==> src/rtl/sync_bus_pkg.sv <==
// Shared constants and helpers for the sync_bus channel synchronizer.
// Counter-width helper is evaluated at elaboration time only.
package sync_bus_pkg;

  // Bits needed to hold 0..value-1, never less than one.
  function automatic int cnt_width(input int value);
    int w;
    w = 1;
    for (int i = 1; i < 31; i++) begin
      if ((1 << i) < value) w = i + 1;
    end
    return w;
  endfunction

endpackage

==> src/rtl/sync_bus_ch.sv <==
// One channel: DEPTH-flop synchronizer, FILTER-sample deglitch, registered level and strobes.
// Latency DEPTH+FILTER edges from capture to level; no backpressure, free-running.
module sync_bus_ch
  import sync_bus_pkg::*;
#(
  parameter int   DEPTH     = 2,
  parameter int   FILTER    = 1,
  parameter logic RESET_VAL = 1'b0
) (
  input  logic clock,
  input  logic reset,
  input  logic sig_in,
  output logic level,
  output logic rise,
  output logic fall,
  output logic change,
  output logic change_nxt
);

  localparam int            CW       = cnt_width(FILTER + 1);
  localparam logic [CW-1:0] CNT_LAST = CW'(FILTER - 1);

  // Synchronizer flops must stay distinct and un-retimed.
  (* keep = "true", async_reg = "true" *) logic [DEPTH-1:0] chain_q;
  logic [DEPTH-1:0] chain_d;
  logic [CW-1:0]    cnt_q, cnt_d;
  logic             level_q, level_d;
  logic             rise_q, rise_d;
  logic             fall_q, fall_d;
  logic             change_q, change_d;
  logic             sync;

  assign sync = chain_q[0];

  always_comb begin
    chain_d = {sig_in, chain_q[DEPTH-1:1]};
    level_d = level_q;
    cnt_d   = '0;
    // A differing sample is accepted only once it has been seen FILTER times in a row.
    if (sync != level_q) begin
      if (cnt_q == CNT_LAST) level_d = sync;
      else                   cnt_d   = cnt_q + 1'b1;
    end
    rise_d   = level_d & ~level_q;
    fall_d   = ~level_d & level_q;
    change_d = level_d ^ level_q;
  end

  always_ff @(posedge clock) begin
    if (reset) begin
      chain_q  <= {DEPTH{RESET_VAL}};
      cnt_q    <= '0;
      level_q  <= RESET_VAL;
      rise_q   <= 1'b0;
      fall_q   <= 1'b0;
      change_q <= 1'b0;
    end else begin
      chain_q  <= chain_d;
      cnt_q    <= cnt_d;
      level_q  <= level_d;
      rise_q   <= rise_d;
      fall_q   <= fall_d;
      change_q <= change_d;
    end
  end

  assign level      = level_q;
  assign rise       = rise_q;
  assign fall       = fall_q;
  assign change     = change_q;
  assign change_nxt = change_d;

endmodule

==> src/rtl/sync_bus.sv <==
// WIDTH independent synchronizer/deglitch channels plus a registered any-change flag.
// Latency DEPTH+FILTER edges; no backpressure, every output is a flop.
module sync_bus
  import sync_bus_pkg::*;
#(
  parameter int               WIDTH     = 8,
  parameter int               DEPTH     = 2,
  parameter int               FILTER    = 1,
  parameter logic [WIDTH-1:0] RESET_VAL = {WIDTH{1'b0}}
) (
  input  logic             clock,
  input  logic             reset,
  input  logic [WIDTH-1:0] sig_in,
  output logic [WIDTH-1:0] level,
  output logic [WIDTH-1:0] rise,
  output logic [WIDTH-1:0] fall,
  output logic [WIDTH-1:0] change,
  output logic             change_any
);

  logic [WIDTH-1:0] change_nxt;
  logic             change_any_q, change_any_d;

  for (genvar i = 0; i < WIDTH; i++) begin : g_ch
    sync_bus_ch #(
      .DEPTH     (DEPTH),
      .FILTER    (FILTER),
      .RESET_VAL (RESET_VAL[i])
    ) u_ch (
      .clock      (clock),
      .reset      (reset),
      .sig_in     (sig_in[i]),
      .level      (level[i]),
      .rise       (rise[i]),
      .fall       (fall[i]),
      .change     (change[i]),
      .change_nxt (change_nxt[i])
    );
  end

  // Reduced from next-state so the flag lands in the same cycle as the strobes.
  always_comb begin
    change_any_d = |change_nxt;
  end

  always_ff @(posedge clock) begin
    if (reset) change_any_q <= 1'b0;
    else       change_any_q <= change_any_d;
  end

  assign change_any = change_any_q;

endmodule

==> config.mk <==
export PLATFORM = ihp-sg13g2
export DESIGN_NAME = sync_bus
export DESIGN_NICKNAME = d
export VERILOG_FILES = /design/src/rtl/sync_bus_pkg.sv /design/src/rtl/sync_bus_ch.sv /design/src/rtl/sync_bus.sv
export SDC_FILE = /design/constraint.sdc
export NUM_CORES = 1
export LEC_CHECK = 0
export ABC_AREA = 1
export BUFFER_PORTS_ARGS = -buffer_cell sg13g2_buf_2
export CAP_MARGIN = 20
export CORE_MARGIN = 24
export CORE_UTILIZATION = 49
export CTS_CLUSTER_DIAMETER = 30
export CTS_CLUSTER_SIZE = 8
export DETAILED_ROUTE_END_ITERATION = 8
export PLACE_DENSITY = 0.81
export SLEW_MARGIN = 5
export SYNTH_ARGS = -nofsm -noshare
export SYNTH_HDL_FRONTEND = slang
export SYNTH_SLANG_ARGS = --single-unit
export TNS_END_PERCENT = 10
==> constraint.sdc <==
create_clock -name clock -period 0.8 [get_ports clock]
set_input_delay 0 -clock clock [delete_from_list [all_inputs] [get_ports clock]]
set_output_delay 0 -clock clock [all_outputs]
set_load 0.01 [all_outputs]
==> ihp-sg13g2_excerpts/config.mk <==
# From ihp-sg13g2/config.mk (excerpt)
# A value set with ?= is a default, which the design's own settings replace.
export DONT_USE_CELLS += \
sg13g2_lgcp_1 \
sg13g2_sighold \
sg13g2_slgcp_1 \
sg13g2_dfrbp_2
export MIN_ROUTING_LAYER    ?= Metal2
export MAX_ROUTING_LAYER    ?= Metal5
==> ihp-sg13g2_excerpts/tech.lef <==
# From ihp-sg13g2/lef/sg13g2_tech.lef (excerpt)
LAYER Metal2
  TYPE ROUTING ;
  DIRECTION VERTICAL ;
  PITCH 0.48 ;
  WIDTH 0.20 ;
END Metal2
LAYER Metal3
  TYPE ROUTING ;
  DIRECTION HORIZONTAL ;
  PITCH 0.42 ;
  WIDTH 0.20 ;
END Metal3
LAYER Metal4
  TYPE ROUTING ;
  DIRECTION VERTICAL ;
  PITCH 0.48 ;
  WIDTH 0.20 ;
END Metal4
LAYER Metal5
  TYPE ROUTING ;
  DIRECTION HORIZONTAL ;
  PITCH 0.42 ;
  WIDTH 0.20 ;
END Metal5
# From ihp-sg13g2/lef/sg13g2_stdcell.lef (excerpt)
SITE CoreSite
  CLASS CORE ;
  SIZE 0.48 BY 3.78 ;
END CoreSite
==> ihp-sg13g2_excerpts/setRC.tcl <==
# From ihp-sg13g2/setRC.tcl (excerpt)
# Resistance in kohm and capacitance in pF, per um of wire. Final timing uses extracted values instead.
set_layer_rc -layer Metal2 -resistance 2.53519E-03 -capacitance 1.69121E-04
set_layer_rc -layer Metal3 -resistance 1.54329E-03 -capacitance 1.82832E-04
set_layer_rc -layer Metal4 -resistance 6.31424E-04 -capacitance 1.66454E-04
set_layer_rc -layer Metal5 -resistance 6.84051E-04 -capacitance 8.57431E-05
set_wire_rc -signal -resistance 2.07259E-03 -capacitance 1.73072E-04
set_wire_rc -clock -resistance 2.48603E-03 -capacitance 1.44812E-04
==> ihp-sg13g2_excerpts/cells.lib <==
/* Parts of the Liberty data used for synthesis and timing (excerpt, values as in the source). It
   holds, for a selection of cell families, the type with the most total area after synthesis (run
   1). Some cells of the worst setup path after synthesis (run 1) are included. Some of that path's
   arcs have their delay table, with only the index points near the path's slews and loads. Where
   several tables fit an arc's edges, the slowest sets its delay; tables that set no delay on this
   path are left out. Everything else is left out. */
/* ihp-sg13g2/lib/sg13g2_stdcell_typ_1p20V_25C.lib */
library (sg13g2_stdcell_typ_1p20V_25C) {
  delay_model : table_lookup;
  capacitive_load_unit (1,pf);
  leakage_power_unit : "1pW";
  time_unit : "1ns";
  voltage_unit : "1V";
  nom_temperature : 25;
  nom_voltage : 1.2;
  operating_conditions (sg13g2_stdcell_typ_1p20V_25C) {
    process : 1;
    temperature : 25;
    voltage : 1.2;
  }
  lu_table_template (TIMING_DELAY_7x7ds1) {
    variable_1 : input_net_transition;
    variable_2 : total_output_net_capacitance;
  }
  cell (sg13g2_a21oi_2) {
    area : 14.5152;
    pin (Y) {
      direction : "output";
      function : "!((A1*A2)+B1)";
      timing () {
        related_pin : "A2";
        timing_sense : negative_unate;
        timing_type : combinational;
        cell_rise (TIMING_DELAY_7x7ds1) {
          index_1 ("0.0186, 0.0966, 0.174");
          index_2 ("0.001, 0.0468, 0.078");
          values ( \
            "0.0509954, 0.185723, 0.276053", \
            "0.0785486, 0.218856, 0.309313", \
            "0.0945351, 0.246691, 0.338073" \
          );
        }
      }
    }
    pin (A1) {
      direction : "input";
      capacitance : 0.00581304;
      rise_capacitance : 0.00575811;
      fall_capacitance : 0.00586796;
    }
    pin (A2) {
      direction : "input";
      capacitance : 0.00608028;
      rise_capacitance : 0.00617136;
      fall_capacitance : 0.0059892;
    }
    pin (B1) {
      direction : "input";
      capacitance : 0.00564011;
      rise_capacitance : 0.00578165;
      fall_capacitance : 0.00549856;
    }
  }
  cell (sg13g2_buf_1) {
    area : 7.2576;
    cell_leakage_power : 110.317;
    pin (X) {
      direction : "output";
      function : "A";
    }
    pin (A) {
      direction : "input";
      capacitance : 0.00226339;
      rise_capacitance : 0.00229273;
      fall_capacitance : 0.00223405;
    }
  }
  cell (sg13g2_dfrbpq_1) {
    area : 48.9888;
    cell_leakage_power : 510.516;
    pin (Q) {
      direction : "output";
      function : "IQ";
      timing () {
        related_pin : "CLK";
        timing_sense : non_unate;
        timing_type : rising_edge;
        cell_rise (TIMING_DELAY_7x7ds1) {
          index_1 ("0.0186, 0.0966");
          index_2 ("0.001, 0.0234");
          values ( \
            "0.156312, 0.221556", \
            "0.193883, 0.259702" \
          );
        }
      }
    }
    pin (CLK) {
      direction : "input";
      capacitance : 0.00276968;
      rise_capacitance : 0.00296935;
      fall_capacitance : 0.00253673;
    }
    pin (D) {
      direction : "input";
      capacitance : 0.00141962;
      rise_capacitance : 0.00140953;
      fall_capacitance : 0.00142972;
    }
    pin (RESET_B) {
      direction : "input";
      capacitance : 0.00508666;
      rise_capacitance : 0.00509659;
      fall_capacitance : 0.00507838;
    }
    ff (IQ,IQN) {
      clear : "RESET_B'";
      clocked_on : "CLK";
      next_state : "D";
    }
  }
  cell (sg13g2_nand2_2) {
    area : 10.8864;
    cell_leakage_power : 160.595;
    pin (Y) {
      direction : "output";
      function : "!(A*B)";
      timing () {
        related_pin : "A";
        timing_sense : negative_unate;
        timing_type : combinational;
        cell_fall (TIMING_DELAY_7x7ds1) {
          index_1 ("0.0186, 0.0966");
          index_2 ("0.001, 0.0468");
          values ( \
            "0.027759, 0.128487", \
            "0.0486642, 0.169885" \
          );
        }
      }
    }
    pin (A) {
      direction : "input";
      capacitance : 0.00559162;
      rise_capacitance : 0.00568422;
      fall_capacitance : 0.00549903;
    }
    pin (B) {
      direction : "input";
      capacitance : 0.00571313;
      rise_capacitance : 0.00595231;
      fall_capacitance : 0.00547395;
    }
  }
  cell (sg13g2_nor2_2) {
    area : 10.8864;
    pin (Y) {
      direction : "output";
      function : "!(A+B)";
      timing () {
        related_pin : "B";
        timing_sense : negative_unate;
        timing_type : combinational;
        cell_fall (TIMING_DELAY_7x7ds1) {
          index_1 ("0.0186, 0.0966, 0.174");
          index_2 ("0.001, 0.0234");
          values ( \
            "0.0197571, 0.0476104", \
            "0.0386333, 0.0870498", \
            "0.0485818, 0.112864" \
          );
        }
      }
    }
    pin (A) {
      direction : "input";
      capacitance : 0.00580332;
      rise_capacitance : 0.0057576;
      fall_capacitance : 0.00584904;
    }
    pin (B) {
      direction : "input";
      capacitance : 0.00560432;
      rise_capacitance : 0.00575112;
      fall_capacitance : 0.00545751;
    }
  }
  cell (sg13g2_nor2b_1) {
    area : 9.072;
    cell_leakage_power : 130.258;
    pin (Y) {
      direction : "output";
      function : "!(A+!B_N)";
    }
    pin (A) {
      direction : "input";
      capacitance : 0.00292348;
      rise_capacitance : 0.00299738;
      fall_capacitance : 0.00284958;
    }
    pin (B_N) {
      direction : "input";
      capacitance : 0.00226593;
      rise_capacitance : 0.00229613;
      fall_capacitance : 0.00223574;
    }
  }
  cell (sg13g2_xor2_1) {
    area : 14.5152;
    cell_leakage_power : 184.817;
    pin (X) {
      direction : "output";
      function : "(A^B)";
      timing () {
        related_pin : "B";
        timing_sense : positive_unate;
        timing_type : combinational;
        when : "!A";
        cell_rise (TIMING_DELAY_7x7ds1) {
          index_1 ("0.0186, 0.0966");
          index_2 ("0.001, 0.0234, 0.039");
          values ( \
            "0.0748588, 0.203347, 0.292217", \
            "0.106176, 0.236836, 0.326459" \
          );
        }
      }
    }
    pin (A) {
      direction : "input";
      capacitance : 0.00574527;
      rise_capacitance : 0.00581365;
      fall_capacitance : 0.00567688;
    }
    pin (B) {
      direction : "input";
      capacitance : 0.00513561;
      rise_capacitance : 0.00521677;
      fall_capacitance : 0.00505445;
    }
  }
}
# Use of the excerpt's cells after synthesis (run 1)
[synth_cell_usage]
columns = ["cell_type", "n", "area_um2"]
rows = [
  ["dfrbpq_1", 57, 2792.4],
  ["buf_1", 32, 232.2],
  ["nor2b_1", 16, 145.2],
  ["nand2_2", 8, 87.1],
  ["xor2_1", 5, 72.6],
  ["nor2_2", 2, 21.8],
  ["a21oi_2", 1, 14.5],
  ["other types (18)", 82, 809.2],
  ["all cells", 203, 4174.9],
]

# Cell delays on the worst setup path before layout (run 1)
# Ideal clock, no wire load.
[synth_launch]
kind = "register to register"
launch_clk_at_ns = 0.0000
[synth_arcs]
columns = ["cell_type", "arc", "edge_in_out", "input_slew_ns", "output_load_pF", "arc_delay_ns"]
rows = [
  ["dfrbpq_1", "CLK->Q", "rise->rise", 0.0000, 0.0188, 0.1990],
  ["xor2_1", "B->X", "rise->rise", 0.0854, 0.0057, 0.1289],
  ["nand2_2", "A->Y", "rise->fall", 0.0773, 0.0083, 0.0621],
  ["nand2_2", "A->Y", "fall->rise", 0.0473, 0.0058, 0.0351],
  ["nor2_2", "B->Y", "rise->fall", 0.0394, 0.0060, 0.0322],
  ["a21oi_2", "A2->Y", "fall->rise", 0.0259, 0.0014, 0.0548],
]
[synth_path_end]
t_arrival_ns = 0.5121
required_ns = 0.6792
slack_ns = 0.1671

==> results of run 1 <==
how the worst max path moves through the flow:
stage | from | to | slack (ps) | cells past startpoint
2_1_floorplan | g_ch[3].u_ch.level$_SDFF_PP0_ | change_any$_SDFF_PP0_ | 170 | 5
3_3_place_gp | g_ch[6].u_ch.level$_SDFF_PP0_ | change_any$_SDFF_PP0_ | 110 | 6
3_5_place_dp | g_ch[6].u_ch.level$_SDFF_PP0_ | change_any$_SDFF_PP0_ | 60 | 6
4_1_cts | g_ch[5].u_ch.level$_SDFF_PP0_ | level[5] | 40 | 2
5_1_grt | g_ch[6].u_ch.level$_SDFF_PP0_ | change_any$_SDFF_PP0_ | 6 | 6
6_report | g_ch[6].u_ch.level$_SDFF_PP0_ | change_any$_SDFF_PP0_ | 40 | 6
per-stage QoR:
step                      total power [mW]  std cells  hold slack [ps]  area [sq um]
after global routing                 6.874        317            179.9          5407
after global placement               4.301        282            152.7          4794
after floorplan                      4.236        266            90.13          4632
after CTS                            6.691        317            185.9          5403
after detailed placement             4.314        282            155.0          4794
final                                6.633        317            198.4          5407
cell type report:
| type | instances | share of cell area, % |
|---|---|---|
| Clock buffer | 17 | 7.248 |
| Clock inverter | 7 | 0.7047 |
| Inverter | 20 | 2.517 |
| Multi-Input combinational cell | 87 | 16.61 |
| Sequential cell | 57 | 51.64 |
| Tie cell | 65 | 8.725 |
| Timing Repair Buffer | 64 | 12.55 |
cell usage in the layout, fill, tap and decap left out:
cell           netlist  layout
buf_1               32       6
and3_1               5       5
buf_8                1      18
inv_1               13      20
a21oi_1              3       3
nor2b_1             16      16
nand2_1              7       7
xor2_1               5       5
a21oi_2              1       1
buf_2                2      45
buf_4                1       1
dfrbpq_1            57      57
o21ai_1              3       3
tielo                1       8
nor3_1               5       5
nor2_2               2       2
inv_2                3       3
nand3_1              3       3
nand2_2              8       8
inv_4                4       4
nor4_2               6       6
nor2_1              18      18
dlygate4sd3_1        0      11
nor4_1               5       5
tiehi                1      57
logic make-up (layout without fill, tap and decap cells):
group,Yosys count,after routing
DFF,57,57
AOI/OAI and AO/OA,7,7
and+or+nand+nor,75,75
other,2,65
buffers and inverters,57,108
xor gates and xnor gates,5,5
worst max-delay path, delay by kind of cell (launching register included):
family | cells | cell delay [ps]
compound gates | 1 | 60
buf+inv | 1 | 40
simple gates | 4 | 300
flops | 1 | 230
sequential cells by signal (all words and copies together), names as in the netlist:
signal / flops
g_ch.u_ch.fall: 8
change_any: 1
g_ch.u_ch.level: 8
g_ch.u_ch.change: 8
g_ch.u_ch.chain_q: 16
g_ch.u_ch.cnt_q: 8
g_ch.u_ch.rise: 8
repair_timing:
action                                  CTS  global route
gates resized for setup                   0             2
endpoints found under the setup margin    0             2
endpoints found under the hold margin    15             0
hold buffers                             11             0
report_power, final:
part	internal, mW	switching [mW]	total [mW]
registers	3.97	0.0441	4.01
clock network	1.53	0.791	2.32
logic	0.144	0.158	0.302
layer usage:
| layer | track usage (%) | vias to the layer above | wire length [um] |
|---|---|---|---|
| Metal3 | 6.396 | 21 | 2270 |
| Metal1 | - | 818 | - |
| Metal4 | 0 | 0 | 45 |
| Metal2 | 12.61 | 557 | 3511 |
| Metal5 | 0 | - | 0 |
==> run_results.csv, run 1 <==
group,metric,value,unit
logic_synthesis,seq_area_frac_synth,66.88,%
timing,rsz0062_at_grt,"no",
grt,grt_usage,4.567,%
logic_synthesis,synth_area_leaders,"dfrbpq_1 (67%), buf_1 (5.6%), nor2b_1 (3.5%)",
timing,drv_fanout,1,
critical_path,reg2reg_slack,40,ps
cells_and_area,final_nets,322,
timing,worst_slew_pin_slew,187.9,ps
floorplanning,fp-row-count,23,
timing,setup_ws,44.58,ps
floorplanning,start_util,52.11,%
timing,post-route-period-util,94.43,%
route,firstDrtPassIters,4,
timing,hold_violations,0,
placed_design,dp_slack,59.46,ps
cells_and_area,final_core_util,67.48,%
route,route.detailed.drc,0,
logic_synthesis,synth-compound-area-share,1.651,%
logic_synthesis,ys_seq_elements,57,
logic_synthesis,synth-main-ff-cell,"dfrbpq_1",
placed_design,gp_congestion,0.4931,
critical_path,max_stage_delay,230,ps
critical_path,r2r_cells,6,
floorplanning,die_x,140.3,um
status,status,"finished with violations",
route,vias,1396,
route,ant_nets,0,
clock_network,clockRootBuffer,"buf_4",
logic_synthesis,synth.most_common_cell,"dfrbpq_1",
critical_path,start_kind,"flip-flop",
grt,antenna_found_initial,0,
route,drt_wl_total,5826,um
min_path,min_path_type,"input port to flip-flop",
critical_path,r2r_start,"g_ch[6].u_ch.level$_SDFF_PP0_",
flow_run,maxCapViolations,0,
timing,fmaxAchievable,1.324,GHz
floorplanning,fp.coreArea,0.008012,sq mm
cells_and_area,fillerInstances,378,
critical_path,critPathCaptureType,"flip-flop",
clock_network,cts_buffers,17,
logic_synthesis,yosys_warnings,1,
clock_network,postCtsSetupBuffers,0,
floorplanning,die_area,0.01969,sq mm
critical_path,cp.arrival,960,ps
critical_path,crit_top_cell,"nand2_1",
logic_synthesis,synth_xor_area_share,1.738,%
min_path,holdPathEnd,"g_ch[1].u_ch.chain_q[1]$_SDFF_PP0_",
grt,grt-ovfl-total,0,
clock_network,cts-htree-levels,4,
route,drt_iter0_markers,108,
grt,first_global_vias,1429,
logic_synthesis,synth_comb_area_leader,"simple AND/OR/NAND/NOR gates",
min_path,holdPathStages,3,
cells_and_area,multi_input_area,898.1,sq um
clock_network,clk-insertion-delay-late,330,ps
cells_and_area,register_area,0.002792,sq mm
critical_path,path_class,"flip-flop to flip-flop",
floorplanning,taps,0,
critical_path,crit_required,1000,ps
clock_network,cts_buffer_depth,2,
logic_synthesis,ys_top_cells_by_count,"dfrbpq_1 (57), buf_1 (32), nor2_1 (18), nor2b_1 (16), inv_1 (13)",
route,wl_per_cell,18.38,um
cells_and_area,antennaDiodeCount,0,
grt,grt_pass1_wl,9280,um
timing,setup_viol,0,
logic_synthesis,synth_simple_gate_area_share,18.12,%
placed_design,hpwl,4437,um
critical_path,regToRegEndpoint,"change_any$_SDFF_PP0_",
critical_path,path_max_fanout,4,
clock_network,clock-sinks,57,
timing,setup-tns-final,0,ps
logic_synthesis,synthesis.area,0.004175,sq mm
logic_synthesis,yosysTopAreaCell,"dfrbpq_1",
route,vias_per_cell,4.404,
logic_synthesis,synth_mux_area_share,0,%
placed_design,place.port_buffers,42,
logic_synthesis,synth_top_area_share,66.88,%
logic_synthesis,synth_cells,203,
power,p_leak,200.8,nW
clock_network,clk_pin_slew,30,ps
grt,grt_max_degree,17,
status,failed_checks,"max-fanout violations",
timing,relSlewSlack,92.51,%
critical_path,cp_cell_sequence,"inv_4, nand2_1, nand3_1, nand2_1, nor2_2, a21oi_2",
timing,fin_skew,1.479,ps
logic_synthesis,synth.distinct_cells,25,
power,power_density,1227,mW/mm^2
cells_and_area,drive_above_1_share,27.76,%
floorplanning,io_pins,43,
timing,drv_slew,0,
power,peakVddDrop,0.008696,V
min_path,worstHoldStart,"sig_in[1]",
clock_network,cts_tree,"built",
critical_path,cp_slowest_cell,"dfrbpq_1",
logic_synthesis,post_synth.cell_area_avg,20.57,sq um
floorplanning,die_h,140.3,um
cells_and_area,syn2layout_area_growth,29.51,%
timing,final.min_clock_period,755.4,ps
No activity file was read; power rests on OpenSTA's default activity.
==> run 2: changes to the inputs <==
--- a/config.mk
+++ b/config.mk
@@ -8,12 +8,15 @@
 export ABC_AREA = 1
 export BUFFER_PORTS_ARGS = -buffer_cell sg13g2_buf_2
 export CAP_MARGIN = 20
+export CELL_PAD_IN_SITES_DETAIL_PLACEMENT = 0
+export CELL_PAD_IN_SITES_GLOBAL_PLACEMENT = 1
+export CORE_ASPECT_RATIO = 0.8
 export CORE_MARGIN = 24
-export CORE_UTILIZATION = 49
+export CORE_UTILIZATION = 41
 export CTS_CLUSTER_DIAMETER = 30
 export CTS_CLUSTER_SIZE = 8
 export DETAILED_ROUTE_END_ITERATION = 8
-export PLACE_DENSITY = 0.81
+export PLACE_DENSITY = 0.82
 export SLEW_MARGIN = 5
 export SYNTH_ARGS = -nofsm -noshare
 export SYNTH_HDL_FRONTEND = slang
==> run 2 against run 1 <==
Effect of this change: the flow still finishes with violations (max-fanout violations); clock power about the same; cell count decreased by 0.95%; sequential cell count unchanged; maximum frequency increased by 5.0%; worst setup slack improved by 36 ps; first-iteration DRC count decreased by 40%; sequential share of layout area increased by 0.74 points; critical path type unchanged.
==> run_results.csv, run 2 (same netlist as run 1, synthesis figures left out) <==
group,metric,value,unit
clock_network,clock-sinks,57,
critical_path,cp_cell_sequence,"inv_4, nand2_1, nand3_1, nand2_1, nor2_2, a21oi_2",
grt,first_global_vias,1438,
cells_and_area,largest_register,"g_ch.u_ch.chain_q",
critical_path,critPathCaptureType,"flip-flop",
critical_path,timing.critical_path.to,"change_any$_SDFF_PP0_",
cells_and_area,layout_common_cells,"dfrbpq_1 (57), tiehi (57), buf_2 (43), inv_1 (20), nor2_1 (18)",
placed_design,hpwl,4556,um
floorplanning,fp.coreArea,0.009807,sq mm
min_path,min_path_type,"input port to flip-flop",
critical_path,crit_required,1010,ps
timing,worst_slew_pin_slew,188.4,ps
timing,fin_skew,3.837,ps
grt,gr-usage-metal2,10.29,%
floorplanning,io_pins,43,
clock_network,cts_buffer_depth,2,
critical_path,regToRegEndpoint,"change_any$_SDFF_PP0_",
timing,setup_viol,0,
route,drt_iter0_markers,65,
cells_and_area,largest_reg_flops,16,
critical_path,start_kind,"flip-flop",
floorplanning,die_area,0.02223,sq mm
floorplanning,start_util,42.57,%
route,vias_per_cell,4.312,
critical_path,cp_slowest_cell,"dfrbpq_1",
critical_path,crit_top_cell,"nand2_1",
critical_path,crit_start,"g_ch[6].u_ch.level$_SDFF_PP0_",
grt,grt_max_degree,17,
critical_path,max_stage_delay,240,ps
clock_network,cts_tree,"built",
grt,grt_usage,4.047,%
clock_network,cts-htree-levels,4,
flow_run,maxCapViolations,0,
route,vias,1354,
timing,rsz0062_at_grt,"no",
floorplanning,die_x,160.8,um
critical_path,cp.arrival,930,ps
power,power_density,1245,mW/mm^2
timing,hold_violations,0,
placed_design,gp_congestion,0.4993,
clock_network,clk_pin_slew,30,ps
placed_design,place.port_buffers,42,
timing,drv_fanout,1,
clock_network,postCtsSetupBuffers,0,
power,p_leak,306.5,nW
grt,grtUsagemetal3,6.339,%
timing,drv_slew,0,
route,ant_nets,0,
critical_path,r2r_cells,6,
grt,antenna_found_initial,0,
power,total_power,6.637,mW
grt,grt_pass1_wl,9496,um
route,drt_wl_total,6038,um
floorplanning,fp-row-count,23,
status,failed_checks,"max-fanout violations",
cells_and_area,antennaDiodeCount,0,
power,peakVddDrop,0.01091,V
timing,final.min_clock_period,719.6,ps
floorplanning,taps,0,
critical_path,crit_family,"simple AND/OR/NAND/NOR gates",
grt,use_metal4,0,%
critical_path,r2r_start,"g_ch[6].u_ch.level$_SDFF_PP0_",
critical_path,critPathBufInv,1,
cells_and_area,final_nets,319,
floorplanning,die_h,138.3,um
cells_and_area,drive_above_1_share,26.75,%
timing,post-route-period-util,89.95,%
cells_and_area,syn2layout_area_growth,27.68,%
clock_network,clk-insertion-delay-late,330,ps
timing,finalHoldWorstSlack,198.8,ps
clock_network,clockRootBuffer,"buf_4",
timing,relSlewSlack,92.49,%
critical_path,path_class,"flip-flop to flip-flop",
critical_path,cp.depth,6,
timing,fmaxAchievable,1.390,GHz
route,firstDrtPassIters,4,
grt,grt-ovfl-total,0,
grt,grt-busiest-layer,"Metal2",
clock_network,cts_buffers,17,
critical_path,reg2reg_slack,80,ps
critical_path,path_max_fanout,4,
timing,setup-tns-final,0,ps
status,status,"finished with violations",
route,route.detailed.drc,0,
route,wl_per_cell,19.23,um
==> run 2: changes by cell type in the layout (fill, tap and decap cells not counted) <==
cell / before / now
buf_8: 18 / 16
buf_1: 6 / 9
buf_2: 45 / 43
dlygate4sd3_1: 11 / 9
==> run 2: power breakdown <==
part	total [mW]	internal [mW]	switching, mW
clock network	2.34	1.53	0.812
logic	0.282	0.129	0.153
registers	4.01	3.97	0.0471
total	6.64	5.62	1.01
==> run 2: how the worst min path moves through the flow <==
stage	startpoint	to	slack [ps]	cells after the start
after floorplan	sig_in[0]	g_ch[0].u_ch.chain_q[1]$_SDFF_PP0_	90	1
after global placement	sig_in[3]	g_ch[3].u_ch.chain_q[1]$_SDFF_PP0_	150	2
after detailed placement	sig_in[1]	g_ch[1].u_ch.chain_q[1]$_SDFF_PP0_	160	2
after CTS	sig_in[1]	g_ch[1].u_ch.chain_q[1]$_SDFF_PP0_	180	3
after global routing	sig_in[0]	g_ch[0].u_ch.chain_q[1]$_SDFF_PP0_	170	3
final	sig_in[1]	g_ch[1].u_ch.chain_q[1]$_SDFF_PP0_	200	3
==> run 2: layer usage <==
metal	part of all wire [%]	wire, um
Metal2	57	3429
Metal3	42	2559
Metal4	0.83	50
Metal5	0	0
==> run 2: tightest hold or removal path, cell delays in order <==
cell and delay [ps]:
dlygate4sd3_1 360, buf_2 70, nor2b_1 60
==> run 2: what timing repair did <==
item / 4_1_cts / 5_1_grt
hold buffers: 9 / 0
gates resized for setup: 0 / 1
hold endpoints to repair: 11 / 0
setup endpoints to repair: 0 / 1
==> run 2: metrics by stage <==
stage | instance area [sq um] | cells | util (%) | setup slack, ps
3_5_place_dp | 4752 | 281 | 48.46 | 72.83
2_1_floorplan | 4632 | 266 | - | 167.1
3_3_place_gp | 4752 | 281 | 48.46 | 81.11
6_report | 5331 | 314 | 54.36 | 80.38
4_1_cts | 5329 | 314 | 54.34 | 43.91
5_1_grt | 5331 | 314 | 54.36 | 13.21
==> run 2: final cells by class <==
type	instances	area, sq um
clock buffer	17	391.9
clock inverter	7	38.10
fill	556	4476
inverter	20	136.1
multi-input combinational	87	898.1
sequential	57	2792
tie	65	471.7
timing repair buffer	61	602.4
